[src/rtl/date_stream_parser.sv]
// rtl/date_stream_parser.sv - streaming ASCII date recogniser (Y..Y<SEP>MM<SEP>DD)
// Emits a one-cycle result or err pulse per well-formed date and captures BCD fields.
module date_stream_parser #(
  parameter int          YEAR_DIGITS = 4,
  parameter logic [7:0]  SEP         = 8'h2D,
  parameter int          CHECK_MODE  = 2
) (
  input  logic                     clk,
  input  logic                     reset,
  input  logic [7:0]               char,
  input  logic                     valid,
  output logic                     result,
  output logic                     err,
  output logic [4*YEAR_DIGITS-1:0] year,
  output logic [7:0]               month,
  output logic [7:0]               day
);

  localparam int YW = 4 * YEAR_DIGITS;

  typedef enum logic [2:0] {
    ST_Y, ST_S1, ST_M1, ST_M2, ST_S2, ST_D1, ST_D2
  } state_t;

  state_t        state_q, state_d;
  logic [1:0]    cnt_q, cnt_d;
  logic [YW-1:0] ybuf_q, ybuf_d;
  logic [7:0]    mbuf_q, mbuf_d;
  logic [3:0]    dhi_q, dhi_d;
  logic          result_q, result_d;
  logic          err_q, err_d;
  logic [YW-1:0] year_q, year_d;
  logic [7:0]    month_q, month_d;
  logic [7:0]    day_q, day_d;

  logic          is_digit, is_sep, mismatch;
  logic [3:0]    dig;
  logic [7:0]    day_cand;
  logic [15:0]   year_ext;
  logic          leap, basic_ok, date_ok;
  logic [7:0]    max_day;

  assign is_digit = (char >= 8'h30) && (char <= 8'h39);
  assign is_sep   = (char == SEP);
  assign dig      = char[3:0];
  assign day_cand = {dhi_q, dig};
  assign year_ext = 16'(ybuf_q);

  // Divisibility by 4 of a two-digit BCD number: odd tens need units 2/6, even tens 0/4/8.
  function automatic logic div4(input logic [3:0] tens, input logic [3:0] units);
    if (tens[0]) return (units == 4'd2) || (units == 4'd6);
    else         return (units == 4'd0) || (units == 4'd4) || (units == 4'd8);
  endfunction

  always_comb begin
    leap = div4(year_ext[7:4], year_ext[3:0]);
    if (year_ext[7:0] == 8'h00) begin
      if (YEAR_DIGITS == 4) leap = div4(year_ext[15:12], year_ext[11:8]);
      else                  leap = 1'b1;
    end
  end

  always_comb begin
    max_day = 8'h31;
    case (mbuf_q)
      8'h04, 8'h06, 8'h09, 8'h11: max_day = 8'h30;
      8'h02:                      max_day = leap ? 8'h29 : 8'h28;
      default:                    max_day = 8'h31;
    endcase
  end

  // Fields are valid BCD here, so hex magnitude compares order them correctly.
  assign basic_ok = (mbuf_q != 8'h00) && (mbuf_q <= 8'h12) &&
                    (day_cand != 8'h00) && (day_cand <= 8'h31);

  always_comb begin
    if (CHECK_MODE == 0)      date_ok = 1'b1;
    else if (CHECK_MODE == 1) date_ok = basic_ok;
    else                      date_ok = basic_ok && (day_cand <= max_day);
  end

  always_comb begin
    state_d  = state_q;
    cnt_d    = cnt_q;
    ybuf_d   = ybuf_q;
    mbuf_d   = mbuf_q;
    dhi_d    = dhi_q;
    result_d = 1'b0;
    err_d    = 1'b0;
    year_d   = year_q;
    month_d  = month_q;
    day_d    = day_q;
    mismatch = 1'b0;

    if (valid) begin
      case (state_q)
        ST_Y: begin
          if (is_digit) begin
            ybuf_d = {ybuf_q[YW-5:0], dig};
            if (cnt_q == 2'(YEAR_DIGITS - 1)) begin
              state_d = ST_S1;
              cnt_d   = 2'd0;
            end else begin
              cnt_d = cnt_q + 2'd1;
            end
          end else begin
            mismatch = 1'b1;
          end
        end
        ST_S1: if (is_sep) state_d = ST_M1; else mismatch = 1'b1;
        ST_M1, ST_M2: begin
          if (is_digit) begin
            mbuf_d  = {mbuf_q[3:0], dig};
            state_d = (state_q == ST_M1) ? ST_M2 : ST_S2;
          end else begin
            mismatch = 1'b1;
          end
        end
        ST_S2: if (is_sep) state_d = ST_D1; else mismatch = 1'b1;
        ST_D1: begin
          if (is_digit) begin
            dhi_d   = dig;
            state_d = ST_D2;
          end else begin
            mismatch = 1'b1;
          end
        end
        ST_D2: begin
          if (is_digit) begin
            state_d = ST_Y;
            cnt_d   = 2'd0;
            if (date_ok) begin
              result_d = 1'b1;
              year_d   = ybuf_q;
              month_d  = mbuf_q;
              day_d    = day_cand;
            end else begin
              err_d = 1'b1;
            end
          end else begin
            mismatch = 1'b1;
          end
        end
        default: mismatch = 1'b1;
      endcase

      // A stray digit may be the first digit of a new year.
      if (mismatch) begin
        state_d = ST_Y;
        if (is_digit) begin
          cnt_d  = 2'd1;
          ybuf_d = {ybuf_q[YW-5:0], dig};
        end else begin
          cnt_d = 2'd0;
        end
      end
    end
  end

  always_ff @(posedge clk or posedge reset) begin
    if (reset) begin
      state_q  <= ST_Y;
      cnt_q    <= 2'd0;
      ybuf_q   <= '0;
      mbuf_q   <= 8'h00;
      dhi_q    <= 4'h0;
      result_q <= 1'b0;
      err_q    <= 1'b0;
      year_q   <= '0;
      month_q  <= 8'h00;
      day_q    <= 8'h00;
    end else begin
      state_q  <= state_d;
      cnt_q    <= cnt_d;
      ybuf_q   <= ybuf_d;
      mbuf_q   <= mbuf_d;
      dhi_q    <= dhi_d;
      result_q <= result_d;
      err_q    <= err_d;
      year_q   <= year_d;
      month_q  <= month_d;
      day_q    <= day_d;
    end
  end

  assign result = result_q;
  assign err    = err_q;
  assign year   = year_q;
  assign month  = month_q;
  assign day    = day_q;

endmodule
[config.mk]
export PLATFORM = ihp-sg13g2
export DESIGN_NAME = date_stream_parser
export DESIGN_NICKNAME = d
export VERILOG_FILES = /design/src/rtl/date_stream_parser.sv
export SDC_FILE = /design/constraint.sdc
export NUM_CORES = 1
export LEC_CHECK = 0
export BUFFER_PORTS_ARGS = -buffer_cell sg13g2_buf_2
export CAP_MARGIN = 40
export CORE_ASPECT_RATIO = 0.8
export CORE_MARGIN = 22
export CORE_UTILIZATION = 30
export DETAILED_ROUTE_END_ITERATION = 12
export PLACE_DENSITY_LB_ADDON = 0.08
export SLEW_MARGIN = 20
export SYNTH_ARGS = -nofsm -noshare
export SYNTH_HDL_FRONTEND = slang
export SYNTH_SLANG_ARGS = --single-unit
[constraint.sdc]
create_clock -name clk -period 4.7 [get_ports clk]
set_clock_uncertainty 0.2 [all_clocks]
set_input_delay 0.235 -clock clk [delete_from_list [all_inputs] [get_ports clk]]
set_output_delay 0.235 -clock clk [all_outputs]
set_load 0.02 [all_outputs]
# After elaboration in Yosys (flattened, before gate mapping)
# Index checks and enable logic that the tools add are counted.
totals:
  elab_cells: 109
  input_bits: 11
  out_inout_bits: 34
  ff_bits: 67
classes:
  addsub: 1
  reduce_logical: 28
  eq_ne: 28
  n_mux: 37
  order_cmp: 5
ops:
  columns: ["cell", "count"]
  rows:
  - ["$mux W16", 4]
  - ["$mux W3", 9]
  - ["$ne A3 B3 Y1 const B", 7]
  - ["$pmux W3 S6", 1]
  - ["$eq A4 B3 Y1 const B", 4]
  - ["$eq A8 B3 Y1 const B", 2]
  - ["$le A8 B6 Y1 const B", 2]
  - ["$mux W1", 16]
  - ["$reduce_bool A8 Y1", 2]
  - ["$pmux W5 S2", 1]
  - ["$eq A3 B3 Y1 const B", 3]
  - ["$reduce_and A9 Y1", 1]
  - ["$eq A4 B2 Y1 const B", 2]
  - ["$eq A4 B4 Y1 const B", 2]
  - ["$eq A8 B2 Y1 const B", 1]
  - ["$eq A8 B4 Y1 const B", 1]
  - ["$eq A8 B5 Y1 const B", 1]
  - ["$eq A8 B6 Y1 const B", 1]
  - ["$ge A8 B6 Y1 const B", 1]
  - ["$le A8 B5 Y1 const B", 1]
  - ["$le A8 B8 Y1", 1]
  - ["$logic_not A4 Y1", 2]
  - ["$logic_not A8 Y1", 1]
  - ["$mux W2", 4]
  - ["other kinds (16)", 29]

# Longest topological paths before layout
logic_depth:
  depth_word: 13
  mapped_depth: 8
  mapped_depth_nobuf: 6

# Worst setup path before layout
# OpenSTA, ideal clock, no wires.
synth_path:
  path_type: "input to register"
  startpoint: "input port char[1]"
  endpoint: "register month_q[2] (netlist: month[2])"
  slack_ns: 3.036
  required_ns: 4.378
  n_path_buf: 2
  stages: 8
  setup_ns: 0.122
  t_arrival_ns: 1.342
  path_cell_list: "o21ai_1 > nand4_1 > buf_4 > or3_1 > nand2b_1 > a21oi_2 > buf_8 > mux2_1"
synth_between:
  elab_chain_len: 5
  word_cells_on_any_way: 10
  cone_classes: "order compare (4); reduce/logical (6)"
synth_lines:
  columns: ["element", "line", "text"]
  rows:
  - ["start, declared", "10", "input logic [7:0] char,"]
  - ["branches (longest 4 deep; another with $le A8 B6 Y1)", null, null]
  - ["$reduce_and A4 Y1 (no source line) (*)", null, null]
  - ["end signal, assigned", "181", "month_q <= month_d;"]
  - ["end, declared", "33", "logic [7:0] month_q, month_d;"]
# Mark *: on every way between the ends.
# A chain may end at the register's enable or synchronous reset.

# Worst setup path in the final report
# Ends and elaborated chain as after synthesis.

==> results.ini <==
[status]
status = complete, but fails checks
violations = max-fanout violations

[drt]
wl_metal4_um = 79
routed-via-count = 2023
post-route-drc-count = 0
wl_per_cell_um = 29.77
routed_via_density = 6.057
totalWireLength_um = 9944
metal2_length_um = 4395
drtAntennaViolNets = 0
first_iter_violations = 79
drt_pass1_iterations = 4
metal3_length_um = 5469

[synthesis]
synth_comb_area_leader = multiplexers
synthesis.nets = 254
ys_seq_elements = 67
synth_xor_area_share_pct = 0.5330
synth_area_per_cell_sq_um = 22.41
synth_compound_gate_area_share_pct = 5.760
yosysWarnings = 1
syn_area_sq_um = 5447
syn-instance-count = 243
ys.flop_type = dfrbpq_1
synthDistinctLibCells = 28
synthSimpleGateAreaFrac_pct = 12.69
muxShareOfSynthArea_pct = 17.66
seq_area_frac_synth_pct = 60.26

[timing]
tns_ps = 0
grt_setup_unrepaired = false
fmax_mhz = 394.2
period_share_pct = 53.97
setup_violations = 0
whs_ps = 19.21
relSlewSlack_pct = 84.19
slew_viol_final = 0
min_period_ps = 2536
worst_pin_slew_ps = 396.3
drv_fanout = 1
hold_viol = 0

[setup_path]
crit_chain = dlygate4sd3_1 > buf_2 > o21ai_1 > nand4_1 > or3_1 > nand2b_1 > a21oi_2 > buf_1 > buf_1 > buf_1 > mux2_1
crit_type = input pin to flop
cp-end-kind = flop
path_max_fanout = 8
start_kind = input pin
cp.arrival_ps = 2510
cp_slowest_cell = dlygate4sd3_1
cpMostUsedCell = buf_1
critPathMaxStageDelay_ps = 360
cp.required_ps = 4680

[cts]
h-tree-depth = 4
cts_tree = built
cts-resized-gates = 0
clock-sinks = 67
clockBufferDepth = 2
numCtsBuffers = 17
cts.clk_slew.worst_paths_ps = 30
clk_latency_ps = 290
cts-root-buf = buf_8

[global_route]
grt_pass1_wl_um = 15570
grt.total_usage_pct = 4.505
grt-ovfl-total = 0
grt_max_degree = 17
grt_pass1_vias = 2232
antenna_found_initial = 0

[final_layout]
final_common_cell = dfrbpq_1
final_area_sq_um = 6759
most-common-layout-cells = 67 x dfrbpq_1, 53 x mux2_1, 44 x buf_2
drive_gt1_share_pct = 19.76
areaGrowthSynthToFinish_pct = 24.08
fin_util_pct = 38.39
final-seq-area_sq_um = 3282
final_nets = 334
multiInputGateArea_sq_um = 1996
fillers = 1080
antenna_cells = 0

[floorplan]
core_area_sq_um = 17610
rows = 31
die_w_um = 194.7
dieArea_sq_um = 32020
initial_utilization_pct = 30.94
die_h_um = 164.5
pin_count = 45
nWellTaps = 0

[power_and_ir_drop]
leakagePower_nw = 725.0
swShare_pct = 15.75
switchingPower_w = 0.0002487
p_seq_share_pct = 51.1
ir_drop_mv = 2.646
clockPowerShare_pct = 46.1
pwr-share-comb_pct = 2.8
powerDensity_nw_per_um2 = 233.7
p_int_w = 0.001330

[placed_design]
portBuffers = 44
dpl.hpwl_um = 7363
dpl_cell_area_sq_um = 5890
place.gp.congestion = 0.5153

[flow_run]
max-cap-violations = 0

[min_path]
hp-class = input pin to flop

==> power groups by stage <==
stage	Clock, W	Sequential, W	Combinational [W]
floorplan	0	0.000809	0.0000298
global placement	0	0.000815	0.0000439
detailed placement	0	0.000815	0.0000437
CTS	0.000740	0.000808	0.0000458
global route	0.000763	0.000810	0.0000501
finish	0.000728	0.000807	0.0000446
==> registers in the layout, summed over array words and instances (netlist names) <==
signal,cells
err,1
cnt_q,2
state_q,3
year,16
ybuf_q,16
month,8
mbuf_q,8
result,1
day,8
dhi_q,4
==> final timing paths <==
| path | startpoint | to | slack, ps | cells past startpoint |
|---|---|---|---|---|
| worst max-delay path | char[1] | month[2] | 2160 | 11 |
| min in group asynchronous | reset | year[0] | 30 | 2 |
| worst min-delay path | char[2] | dhi_q[2] | 20 | 2 |
| worst min register to register | day[6] | day[6] | 70 | 1 |
| max in group asynchronous | reset | year[4] | 3530 | 5 |
| worst max register to register | mbuf_q[2] | month[2] | 2670 | 10 |
==> area by class of cell <==
cell class | count | area share (%)
Clock buffer | 17 | 11.09
Clock inverter | 13 | 1.047
Inverter | 11 | 0.8859
Multi-Input combinational cell | 158 | 29.53
Sequential cell | 67 | 48.56
Timing Repair Buffer | 68 | 8.886
==> cell families (layout without fill, tap and decap cells) <==
family	Yosys count	count (layout)
buffers and inverters	18	109
AOI/OAI and AO/OA	32	32
and+or+nand+nor	71	71
muxes	53	53
DFF	67	67
xor gates and xnor gates	2	2
==> per-layer routing <==
layer	track usage [%]	part of all wire, %	vias to the layer above
Metal1	-	-	1099
Metal2	9.437	44	902
Metal3	8.633	55	22
Metal4	0	0.79	0
Metal5	0	0	-
==> per-stage QoR <==
| step | total power, W | instances | worst slack [ps] |
|---|---|---|---|
| floorplan | 0.0008389 | 243 | 2886 |
| global placement | 0.0008587 | 301 | 2286 |
| detailed placement | 0.0008583 | 301 | 2206 |
| CTS | 0.001593 | 334 | 2138 |
| global route | 0.001623 | 334 | 1984 |
| finish | 0.001580 | 334 | 2164 |
==> timing repair <==
| action | in CTS | in global routing |
|---|---|---|
| hold buffers | 3 | 0 |
| endpoints found under the hold margin | 7 | 0 |
| setup buffers | 0 | 0 |
==> worst max-delay path: cells and delay by family <==
kind	cells	cell delay (ps)
buffers and inverters	5	1060
and+or+nand+nor	3	700
AOI/OAI and AO/OA	2	320
muxes	1	190
==> Yosys cell counts, types with 3 or more instances <==
master	count	share of area, %
a21oi_1	7	1.2
a22oi_1	4	0.80
and2_1	5	0.83
and3_1	4	0.93
buf_8	3	1.3
dfrbpq_1	67	60
inv_1	11	1.1
mux2_1	53	18
nand2_1	15	2.0
nand4_1	5	1.0
nor2_1	7	0.93
nor2b_1	9	1.5
nor3_1	7	1.2
nor4_1	5	1.0
o21ai_1	18	3.0
or3_1	4	0.93
No activity file was read; power rests on OpenSTA's default activity.
